===== config.mk =====
export PLATFORM = ihp-sg13g2
export DESIGN_NAME = chan_demux_buffer
export DESIGN_NICKNAME = d
export VERILOG_FILES = /design/src/rtl/chan_demux_pkg.sv /design/src/rtl/chan_demux_buffer_fifo.sv /design/src/rtl/chan_demux_buffer.sv
export SDC_FILE = /design/constraint.sdc
export NUM_CORES = 1
export LEC_CHECK = 0
export ABC_AREA = 0
export BUFFER_PORTS_ARGS = -buffer_cell sg13g2_buf_2
export CELL_PAD_IN_SITES_DETAIL_PLACEMENT = 0
export CELL_PAD_IN_SITES_GLOBAL_PLACEMENT = 1
export CORE_MARGIN = 20
export CORE_UTILIZATION = 30
export DETAILED_ROUTE_END_ITERATION = 16
export PLACE_DENSITY_LB_ADDON = 0.1
export SYNTH_ARGS = -nofsm -noshare
export SYNTH_HDL_FRONTEND = slang
export SYNTH_HIERARCHICAL = 1
export SYNTH_SLANG_ARGS = --single-unit

===== constraint.sdc =====
create_clock -name clk -period 1.8 [get_ports clk]
set_clock_uncertainty 0.1 [all_clocks]
set_input_delay 0.18 -clock clk [delete_from_list [all_inputs] [get_ports clk]]
set_output_delay 0.18 -clock clk [all_outputs]
set_load 0.01 [all_outputs]

===== src/rtl/chan_demux_pkg.sv =====
// Package: chan_demux_pkg
// Shared sizing helpers and types for the channel demux buffer.
//   ch_w(n)      : tag width for n channels
//   lvl_w(d)     : width of an occupancy counter that can hold 0..d
//   DROP_CNT_W   : width of each per-channel drop counter
//   demux_word_t : {tag, payload} input word for the default configuration
package chan_demux_pkg;

   localparam int DROP_CNT_W    = 8;
   localparam int DEF_NUM_CH    = 4;
   localparam int DEF_PAYLOAD_W = 2;

   function automatic int ch_w(input int num_ch);
      return $clog2(num_ch);
   endfunction

   function automatic int lvl_w(input int depth);
      return $clog2(depth + 1);
   endfunction

   localparam int DEF_CH_W = ch_w(DEF_NUM_CH);

   typedef struct packed {
      logic [DEF_CH_W-1:0]      tag;
      logic [DEF_PAYLOAD_W-1:0] payload;
   } demux_word_t;

endpackage


===== src/rtl/chan_demux_buffer_fifo.sv =====
// Module: chan_fifo
// Single-channel circular FIFO with registered level/full/empty flags.
// The read port is combinational from the current read pointer; the
// parent registers the selected channel's word.
// Ports:
//   clk, rst      clock, asynchronous active-high reset
//   wr_en_i       write request (already decoded for this channel)
//   wr_data_i     payload to store
//   rd_en_i       read request (already decoded for this channel)
//   rd_data_o     word at the read pointer
//   rd_ok_o       read request accepted this cycle
//   wr_drop_o     write request rejected this cycle (FIFO full, no read)
//   full_o        level == DEPTH
//   empty_o       level == 0
//   level_o       occupancy 0..DEPTH
module chan_fifo
   import chan_demux_pkg::*;
#(
   parameter int  DEPTH = 6,
   parameter int  WIDTH = 2,
   localparam int LVL_W = lvl_w(DEPTH),
   localparam int PTR_W = $clog2(DEPTH)
) (
   input  logic             clk,
   input  logic             rst,
   input  logic             wr_en_i,
   input  logic [WIDTH-1:0] wr_data_i,
   input  logic             rd_en_i,
   output logic [WIDTH-1:0] rd_data_o,
   output logic             rd_ok_o,
   output logic             wr_drop_o,
   output logic             full_o,
   output logic             empty_o,
   output logic [LVL_W-1:0] level_o
);

   logic [WIDTH-1:0] mem_q [DEPTH];
   logic [PTR_W-1:0] wr_ptr_q, wr_ptr_d;
   logic [PTR_W-1:0] rd_ptr_q, rd_ptr_d;
   logic [LVL_W-1:0] level_q, level_d;
   logic             full_q, full_d;
   logic             empty_q, empty_d;
   logic             wr_do, rd_do;

   // Explicit wrap so DEPTH need not be a power of two.
   function automatic logic [PTR_W-1:0] ptr_inc(input logic [PTR_W-1:0] p);
      return (p == PTR_W'(DEPTH - 1)) ? '0 : p + 1'b1;
   endfunction

   always_comb begin
      rd_do    = rd_en_i && !empty_q;
      // A simultaneous read frees a slot, so a full FIFO still takes the write.
      wr_do    = wr_en_i && (!full_q || rd_do);
      wr_ptr_d = wr_do ? ptr_inc(wr_ptr_q) : wr_ptr_q;
      rd_ptr_d = rd_do ? ptr_inc(rd_ptr_q) : rd_ptr_q;
      level_d  = level_q + LVL_W'(wr_do) - LVL_W'(rd_do);
      full_d   = (level_d == LVL_W'(DEPTH));
      empty_d  = (level_d == '0);
   end

   always_ff @(posedge clk or posedge rst) begin
      if (rst) begin
         wr_ptr_q <= '0;
         rd_ptr_q <= '0;
         level_q  <= '0;
         full_q   <= 1'b0;
         empty_q  <= 1'b1;
      end else begin
         wr_ptr_q <= wr_ptr_d;
         rd_ptr_q <= rd_ptr_d;
         level_q  <= level_d;
         full_q   <= full_d;
         empty_q  <= empty_d;
      end
   end

   // Storage is not reset; contents are meaningless until written.
   always_ff @(posedge clk) begin
      if (wr_do) mem_q[wr_ptr_q] <= wr_data_i;
   end

   assign rd_data_o = mem_q[rd_ptr_q];
   assign rd_ok_o   = rd_do;
   assign wr_drop_o = wr_en_i && !wr_do;
   assign full_o    = full_q;
   assign empty_o   = empty_q;
   assign level_o   = level_q;

endmodule


===== src/rtl/chan_demux_buffer.sv =====
// Module: chan_demux_buffer
// Steers tagged input words into per-channel FIFOs and provides a
// registered, channel-selected read port.
// Optional feature: define DEMUX_DROP_CNT_EN to add per-channel saturating
// drop counters on output drop_cnt.
// Ports:
//   clk, rst   clock, asynchronous active-high reset
//   in_valid   in_data valid this cycle
//   in_data    {tag, payload}
//   in_drop    pulse: previous cycle's write was discarded
//   rd_en      read request for channel rd_ch
//   rd_valid   pulse: rd_data carries the word of an accepted read
//   rd_data    last read payload (held between reads)
//   rd_err     pulse: previous read hit an empty or illegal channel
//   full       per-channel full flags
//   empty      per-channel empty flags
//   level      per-channel occupancy, ch0 in the LSBs
//   drop_cnt   (DEMUX_DROP_CNT_EN only) per-channel 8-bit drop counters
module chan_demux_buffer
   import chan_demux_pkg::*;
#(
   parameter int  NUM_CH    = 4,
   parameter int  PAYLOAD_W = 2,
   parameter int  DEPTH     = 6,
   localparam int CH_W      = ch_w(NUM_CH),
   localparam int LVL_W     = lvl_w(DEPTH)
) (
   input  logic                      clk,
   input  logic                      rst,
   input  logic                      in_valid,
   input  logic [CH_W+PAYLOAD_W-1:0] in_data,
   output logic                      in_drop,
   input  logic                      rd_en,
   input  logic [CH_W-1:0]           rd_ch,
   output logic                      rd_valid,
   output logic [PAYLOAD_W-1:0]      rd_data,
   output logic                      rd_err,
   output logic [NUM_CH-1:0]         full,
   output logic [NUM_CH-1:0]         empty,
   output logic [NUM_CH*LVL_W-1:0]   level
`ifdef DEMUX_DROP_CNT_EN
  ,output logic [NUM_CH*DROP_CNT_W-1:0] drop_cnt
`endif
);

   logic [CH_W-1:0]      in_tag;
   logic [PAYLOAD_W-1:0] in_payload;
   logic                 tag_legal;
   logic [NUM_CH-1:0]    fifo_rd_ok;
   logic [NUM_CH-1:0]    fifo_wr_drop;
   logic [PAYLOAD_W-1:0] fifo_rd_data [NUM_CH];

   logic                 rd_valid_q, rd_valid_d;
   logic [PAYLOAD_W-1:0] rd_data_q, rd_data_d;
   logic                 rd_err_q, rd_err_d;
   logic                 in_drop_q, in_drop_d;

   assign in_tag     = in_data[CH_W+PAYLOAD_W-1 -: CH_W];
   assign in_payload = in_data[PAYLOAD_W-1:0];

   // Only a non-power-of-2 channel count leaves unused tag codes.
   if (NUM_CH == (1 << CH_W)) begin : g_tag_all_legal
      assign tag_legal = 1'b1;
   end else begin : g_tag_range
      assign tag_legal = (int'(in_tag) < NUM_CH);
   end

   for (genvar gi = 0; gi < NUM_CH; gi++) begin : g_ch
      chan_fifo #(
         .DEPTH (DEPTH),
         .WIDTH (PAYLOAD_W)
      ) u_fifo (
         .clk       (clk),
         .rst       (rst),
         .wr_en_i   (in_valid && tag_legal && (in_tag == CH_W'(gi))),
         .wr_data_i (in_payload),
         .rd_en_i   (rd_en && (rd_ch == CH_W'(gi))),
         .rd_data_o (fifo_rd_data[gi]),
         .rd_ok_o   (fifo_rd_ok[gi]),
         .wr_drop_o (fifo_wr_drop[gi]),
         .full_o    (full[gi]),
         .empty_o   (empty[gi]),
         .level_o   (level[gi*LVL_W +: LVL_W])
      );
   end

   // Illegal read channels request no FIFO, so they surface as rd_err
   // through the same path as an empty channel.
   always_comb begin
      rd_valid_d = |fifo_rd_ok;
      rd_err_d   = rd_en && !(|fifo_rd_ok);
      rd_data_d  = rd_data_q;
      for (int i = 0; i < NUM_CH; i++) begin
         if (fifo_rd_ok[i]) rd_data_d = fifo_rd_data[i];
      end
      in_drop_d  = in_valid && (!tag_legal || (|fifo_wr_drop));
   end

   always_ff @(posedge clk or posedge rst) begin
      if (rst) begin
         rd_valid_q <= 1'b0;
         rd_data_q  <= '0;
         rd_err_q   <= 1'b0;
         in_drop_q  <= 1'b0;
      end else begin
         rd_valid_q <= rd_valid_d;
         rd_data_q  <= rd_data_d;
         rd_err_q   <= rd_err_d;
         in_drop_q  <= in_drop_d;
      end
   end

   assign rd_valid = rd_valid_q;
   assign rd_data  = rd_data_q;
   assign rd_err   = rd_err_q;
   assign in_drop  = in_drop_q;

`ifdef DEMUX_DROP_CNT_EN
   // Counts only full-FIFO drops; illegal tags never reach a FIFO.
   for (genvar gi = 0; gi < NUM_CH; gi++) begin : g_drop_cnt
      logic [DROP_CNT_W-1:0] cnt_q;
      always_ff @(posedge clk or posedge rst) begin
         if (rst) begin
            cnt_q <= '0;
         end else if (fifo_wr_drop[gi] && (cnt_q != '1)) begin
            cnt_q <= cnt_q + 1'b1;
         end
      end
      assign drop_cnt[gi*DROP_CNT_W +: DROP_CNT_W] = cnt_q;
   end
`endif

endmodule

==> results.txt, run 1 <==
final setup violating endpoints: 0
CTS HTree Levels: 4
number of DRC markers in iteration 0: 97
Max VDD drop: 3.90 mV
maxcap violations: 0
CTS tree: done
wirelength, routed: 14600 um
startpoint types: input port
worst slew pin tran: 0.291 ns
worst path bufs/invs: 3
slowest cell delay on critical path: 0.35 ns
detailed-router iteration count before antenna repair: 4
via count: 3232
Levels on crit path: 9
Crit. End Element: register
Hold Path Stages: 2
total grt overflow: 0
Root Driver: buf_8
Synth Warn #: 7
Synth Instances: 424
DIE AREA: 0.0442 sq mm
CTS sink count: 97
Distinct cells, synth: 28
crit path kind: in -> reg
DP Area: 0.00943 sq mm
nets@finish: 548
Crit path arrival time: 1.72 ns
Period Utilization, post-route: 91.3%
Chip Height: 210 um
Clock Pin Slew Worst Setup and Hold Paths: 0.03 ns
post-CTS sizing: 0
WL/cell: 26.4 um
CTS Buf Count: 17
residual DRC count: 0
antenna violations before repair: 0
crit-path leading delay family: simple AND/OR/NAND/NOR gates
max-fanout violation count: 1
pwr/cell area: 825 mW/mm^2
Inserted Diodes: 0
Area Growth Syn to Fin: 18.4%
antenna viol nets, final: 0
failing checks: fanout limit
unrepaired setup endpoints after global routing: false
Clk Latency, worst-skew pair: 0.30 ns
Mapped Avg Cell Area: 20.5 sq um
PortBufs: 34
leading cell type in the layout, fill and taps excluded: dfrbpq_1
max-slew violation count: 0
GPL Wtd Cong: 0.476
Leak: 1180 nW
most frequent CP cell: nor2b_1
largest net degree at the start of global routing: 17
first-pass GRT wire length: 22700 um
CTS max path bufs: 2
share of cells above drive strength 1: 13.8%
vias per cell: 5.87
post-route cell area: 0.0103 sq mm
Die W: 210 um
Fin. Hold Viols: 0
worst path required time: 1.88 ns
most frequent cells in the layout: 97 x dfrbpq_1, 52 x mux2_1, 49 x inv_1, 48 x tiehi, 34 x buf_2
Yosys reg bits: 97
setup TNS: 0 ns
post-detail-place hpwl: 11300 um
Slew HR: 88.4%
Hold Path Class: in -> reg
sequential area share after synthesis: 54.7%
slowest CP cell: dlygate4sd3_1
outcome: complete, but fails checks
Worst R2R Path Depth: 6
Achievable Freq: 0.608 GHz
Top Ports: 35
GRT Total Usage: 4.59%
CP cell instances: dlygate4sd3_1 -> buf_2 -> nor2b_1 -> nor2b_1 -> nand2_2 -> inv_4 -> o21ai_1 -> nor4_2 -> mux2_1
CP Max Fanout: 8
core area: 0.0283 sq mm
row cnt: 44
synthesized area: 0.00869 sq mm
Setup Fix Bufs, Post-CTS: 0
cts hold-fix bufs: 2
vias in the first global route: 3427
Tmin final: 1.64 ns
initial core utilization: 30.8%
Tapcell Cnt: 0
==> final timing paths <==
check                                            from                          to  slack [ns]
min reg2reg                 g_ch[1].u_fifo/level_o[1]   g_ch[1].u_fifo/level_o[1]        0.21
max                                             rd_en  g_ch[0].u_fifo/mem_q[1][0]        0.16
max in group asynchronous                         rst       g_ch[2].u_fifo/full_o        1.19
min                                        in_data[1]  g_ch[0].u_fifo/mem_q[1][1]        0.05
min in group asynchronous                         rst      g_ch[3].u_fifo/empty_o        0.10
max reg2reg                g_ch[1].u_fifo/rd_ptr_q[0]                  rd_data[1]        0.58
==> layout make-up <==
| type | instances | area (sq um) |
|---|---|---|
| sequential | 97 | 4750 |
| timing repair buffer | 55 | 479 |
| tie | 48 | 348 |
| fill | 1781 | 18000 |
| clock inverter | 15 | 81.6 |
| inverter | 38 | 229 |
| clock buffer | 17 | 749 |
| multi-input combinational | 281 | 3650 |
==> metal layers <==
metal   global-route usage, %  vias to the layer above  wire (um)
Metal1                      -                     1787          -
Metal2                   11.2                     1429       8120
Metal3                   7.53                       16       6390
Metal4                      0                        0         59
Metal5                      0                        -          0
==> cells by family after synthesis <==
logic type,count (synthesis),synth area share [%]
buffers and inverters,42,2.96
other,4,0.334
AOI/OAI and AO/OA,62,7.68
muxes,64,15.3
and+or+nand+nor,135,15.7
DFF,97,54.7
xor gates and xnor gates,20,3.34
==> power breakdown <==
part	switching, mW	internal [mW]	total [mW]
sequential	0.578	4.18	4.76
clock	0.677	1.36	2.03
combinational	0.684	1.02	1.71
==> Yosys cell counts <==
| library cell | n | area share (%) |
|---|---|---|
| nor4_1 | 9 | 1.1 |
| a21oi_2 | 4 | 0.67 |
| buf_1 | 4 | 0.33 |
| nand2b_1 | 15 | 1.6 |
| a21oi_1 | 24 | 2.5 |
| nor4_2 | 9 | 2.3 |
| and4_1 | 4 | 0.67 |
| nor3_1 | 18 | 1.9 |
| nor2b_1 | 18 | 1.9 |
| a221oi_1 | 6 | 1.0 |
| mux2_2 | 4 | 0.92 |
| o21ai_1 | 12 | 1.3 |
| and2_1 | 6 | 0.63 |
| a21o_1 | 12 | 1.8 |
| inv_1 | 34 | 2.1 |
| nand2_2 | 4 | 0.50 |
| nor2_1 | 21 | 1.8 |
| inv_4 | 4 | 0.50 |
| xnor2_1 | 20 | 3.3 |
| a22oi_1 | 4 | 0.50 |
| or4_1 | 8 | 1.3 |
| dfrbpq_1 | 97 | 55 |
| nand2_1 | 18 | 1.5 |
| and3_1 | 1 | 0.15 |
| tiehi | 4 | 0.33 |
| mux4_1 | 8 | 3.5 |
| mux2_1 | 52 | 11 |
| nand4_1 | 4 | 0.50 |
==> through the flow <==
stage / hold WS [ns] / cells / total power, mW / worst slack (ns) / utilization (%)
3_3_place_gp: 0.198 / 517 / 6.53 / 0.245 / 33.4
6_report: 0.0490 / 551 / 8.50 / 0.156 / 36.4
5_1_grt: 0.0464 / 551 / 8.93 / 0.0319 / 36.4
4_1_cts: 0.0400 / 551 / 8.60 / 0.141 / 36.4
2_1_floorplan: 0.167 / 468 / 5.93 / 0.538 / -
3_5_place_dp: 0.197 / 517 / 6.53 / 0.193 / 33.4
==> sequential cells by signal (all words and copies together), names as in the netlist <==
| signal | count |
|---|---|
| g_ch.u_fifo/wr_ptr_q | 12 |
| in_drop | 1 |
| g_ch.u_fifo/empty_o | 4 |
| rd_data | 2 |
| g_ch.u_fifo/level_o | 12 |
| g_ch.u_fifo/rd_ptr_q | 12 |
| rd_valid | 1 |
| g_ch.u_fifo/mem_q | 48 |
| g_ch.u_fifo/full_o | 4 |
| rd_err | 1 |
(Power assumes the default switching activity.)
==> run 2: changes to the inputs <==
Settings changed: SYNTH_HIERARCHICAL 1 to unset.
==> results.txt, run 2 <==
DP Area: 0.00940 sq mm (-0.31%)
CP Max Fanout: 5 (-3)
wirelength, routed: 15200 um (+4.4%)
CTS HTree Levels: 4 (unchanged)
Logic pwr share: 20.6% (+0.5 points)
Worst R2R Path Depth: 5 (-1)
final setup violating endpoints: 0 (unchanged)
Fin. Hold Viols: 0 (unchanged)
cell-internal power: 6.65 mW (+1.5%)
core area: 0.0286 sq mm (+1.1%)
first-pass GRT wire length: 23900 um (+5.4%)
most frequent cells in the layout: 97 x dfrbpq_1, 71 x mux2_1, 48 x tiehi, 43 x inv_1, 35 x buf_2
nets@finish: 553 (+0.91%)
Hold Slack: 0.0267 ns (-0.0223 ns)
Die W: 212 um (+0.92%)
Chip Height: 212 um (+0.92%)
antenna violations before repair: 0 (unchanged)
largest reg by FF count: g_ch.u_fifo.mem_q
CTS Buf Count: 17 (unchanged)
dpl ws: 0.217 ns (+0.0246 ns)
Inserted Diodes: 0 (unchanged)
CTS tree: done
CTS max path bufs: 2 (unchanged)
slowest CP cell: dlygate4sd3_1
post-detail-place hpwl: 11800 um (+4.2%)
failing checks: fanout limit
Achievable Freq: 0.631 GHz (+3.7%)
synthesized area: 0.00889 sq mm (+2.3%)
total grt overflow: 0 (unchanged)
Period Utilization, post-route: 88.0% (-3.3 points)
Synth area leader: dfrbpq_1
Tapcell Cnt: 0 (unchanged)
sequential area share after synthesis: 53.4% (-1.2 points)
Leak: 1200 nW (+1.9%)
vias in the first global route: 3549 (+3.6%)
max-slew violation count: 0 (unchanged)
Slew HR: 88.4% (about the same)
detailed-router iteration count before antenna repair: 4 (unchanged)
antenna viol nets, final: 0 (unchanged)
DIE AREA: 0.0450 sq mm (+1.9%)
CP cell instances: dlygate4sd3_1 -> buf_2 -> nor2b_1 -> nor2b_1 -> nand3_1 -> nor3_2 -> mux2_1
residual DRC count: 0 (unchanged)
Finished Layout Cells: 556 (+0.91%)
Synth Warn #: 1 (-6)
ranking of synthesized cells by area: dfrbpq_1 53%, mux2_1 14%, xnor2_1 2.9%
Switch Pwr: 1.97 mW (+1.7%)
Distinct cells, synth: 34 (+21%)
top_reg_cell synth: dfrbpq_1
clock group share of total power: 23.6% (-0.3 points)
vias per cell: 5.91 (+0.70%)
largest net degree at the start of global routing: 17 (unchanged)
switching part of the total: 22.8% (+0.024 points)
CTS sink count: 97 (unchanged)
Yosys reg bits: 97 (unchanged)
Mapped Avg Cell Area: 19.5 sq um (-5.1%)
Tmin final: 1.58 ns (-0.0591 ns)
GPL Wtd Cong: 0.473 (-0.71%)
final core occ: 35.9% (-0.51 points)
R2R Setup Slk: 0.37 ns (-0.21 ns)
worst slew pin tran: 0.291 ns (-0.000427 ns)
hold_sp: in_data[1]
worst path required time: 1.88 ns (about the same)
Tot Pwr: 8.63 mW (+1.5%)
worst r2r src: g_ch[3].u_fifo.empty_o
Synth top area share: 53.4% (-1.2 points)
Fillers: 1802 (+1.2%)
Hold Path Class: in -> reg
Synth Instances: 457 (+7.8%)
total placed cells including tap cells: 522 (+0.97%)
PortBufs: 34 (unchanged)
Reg power frac: 55.8% (-0.2 points)
Area Growth Syn to Fin: 15.4%
Clk Latency, worst-skew pair: 0.30 ns (about the same)
R2R Path End: g_ch[3].u_fifo.mem_q[1][1]
maxcap violations: 0 (unchanged)
unrepaired setup endpoints after global routing: false
most frequent cell after synthesis: dfrbpq_1
leading cell type in the layout, fill and taps excluded: dfrbpq_1
crit path kind: in -> reg
Post-synth top cells: 97 x dfrbpq_1, 71 x mux2_1, 33 x buf_1
number of DRC markers in iteration 0: 63 (-35%)
initial core utilization: 31.1% (+0.35 points)
most frequent CP cell: nor2b_1
hold endpoint: g_ch[1].u_fifo.mem_q[5][1]
Max VDD drop: 9.68 mV (+150%)
crit-path leading delay family: simple AND/OR/NAND/NOR gates
Top Ports: 35 (unchanged)
row cnt: 44 (unchanged)
pwr/cell area: 840 mW/mm^2 (+1.8%)
Hold Path Stages: 2 (unchanged)
max-fanout violation count: 1 (unchanged)
post-CTS sizing: 0 (unchanged)
share of cells above drive strength 1: 10.6% (-3.2 points)
fin worst setup slack: 0.216 ns (+0.0591 ns)
Clock Pin Slew Worst Setup and Hold Paths: 0.03 ns (about the same)
Root Driver: buf_8
WL/cell: 27.4 um (+3.5%)
Largest register FFs: 48 (unchanged)
setup TNS: 0 ns (unchanged)
via count: 3284 (+1.6%)
outcome: complete, but fails checks
Crit path arrival time: 1.66 ns (-0.06 ns)
worst path bufs/invs: 2 (-1)
slowest cell delay on critical path: 0.35 ns (about the same)
Crit. End Element: register
startpoint types: input port
post-route cell area: 0.0103 sq mm (-0.28%)
GRT Total Usage: 4.77% (+0.18 points)
[run 2: changes by cell type after synthesis, sizes merged, moves of 7 or more]
| cell | before | now |
|---|---|---|
| nand4 | 4 | 11 |
| buf | 4 | 38 |
| nor4 | 18 | 3 |
| mux2 | 56 | 71 |
| a21oi | 28 | 17 |
| nand3 | 0 | 11 |
| or4 | 8 | 1 |
| inv | 38 | 28 |
[run 2: kinds of logic after synthesis]
kind of cell / share of synthesized area [%]
AOI/OAI and AO/OA: 6.34
xor gates and xnor gates: 3.26
buffers and inverters: 5.20
DFF: 53.4
muxes: 17.1
other: 0.0816
and+or+nand+nor: 14.6
[run 2: repair_timing]
item                      CTS  global route
setup buffers               0             0
hold buffers                2             0
hold endpoints to repair    2             0
[run 2: per-layer routing]
metal	vias to the layer above	global-route usage [%]	wire length, um
Metal1	1792	-	-
Metal3	15	8.23	7090
Metal2	1477	11.1	8080
Metal4	0	0	42
Metal5	-	0	0
[run 2: final cells by class]
cell class,count,area [sq um],area share (%)
clock buffer,17,749,7.30
clock inverter,15,81.6,0.795
inverter,28,152,1.48
multi-input combinational,293,3670,35.8
sequential,97,4750,46.3
tie,48,348,3.39
timing repair buffer,58,510,4.97
[run 2: worst max-delay path by stage]
| stage | startpoint | endpoint | slack, ns | cells after the start |
|---|---|---|---|---|
| 2_1_floorplan | rst | g_ch[0].u_fifo.empty_o | 0.46 | 1 |
| 3_3_place_gp | rd_ch[0] | g_ch[2].u_fifo.mem_q[4][0] | 0.24 | 6 |
| 3_5_place_dp | rd_ch[0] | g_ch[2].u_fifo.mem_q[4][0] | 0.22 | 6 |
| 4_1_cts | rd_en | g_ch[3].u_fifo.mem_q[1][1] | 0.21 | 7 |
| 5_1_grt | rd_en | g_ch[3].u_fifo.mem_q[1][0] | 0.08 | 7 |
| 6_report | in_valid | g_ch[0].u_fifo.mem_q[1][0] | 0.22 | 7 |
[run 2: power by group through the flow]
| stage | logic, mW | clock network (mW) | registers [mW] |
|---|---|---|---|
| floorplan | 1.55 | 0 | 4.55 |
| global placement | 1.82 | 0 | 4.85 |
| detailed placement | 1.81 | 0 | 4.86 |
| CTS | 1.83 | 2.08 | 4.83 |
| global route | 1.99 | 2.16 | 4.93 |
| finish | 1.78 | 2.03 | 4.81 |
[run 2: worst reg2reg max path, stage delays in order, from the launching register on]
cell and delay [ns]:
dfrbpq_1 0.20, nand4_1 0.24, a21oi_2 0.20, nand2_1 0.12
nor3_1 0.23, mux2_1 0.21
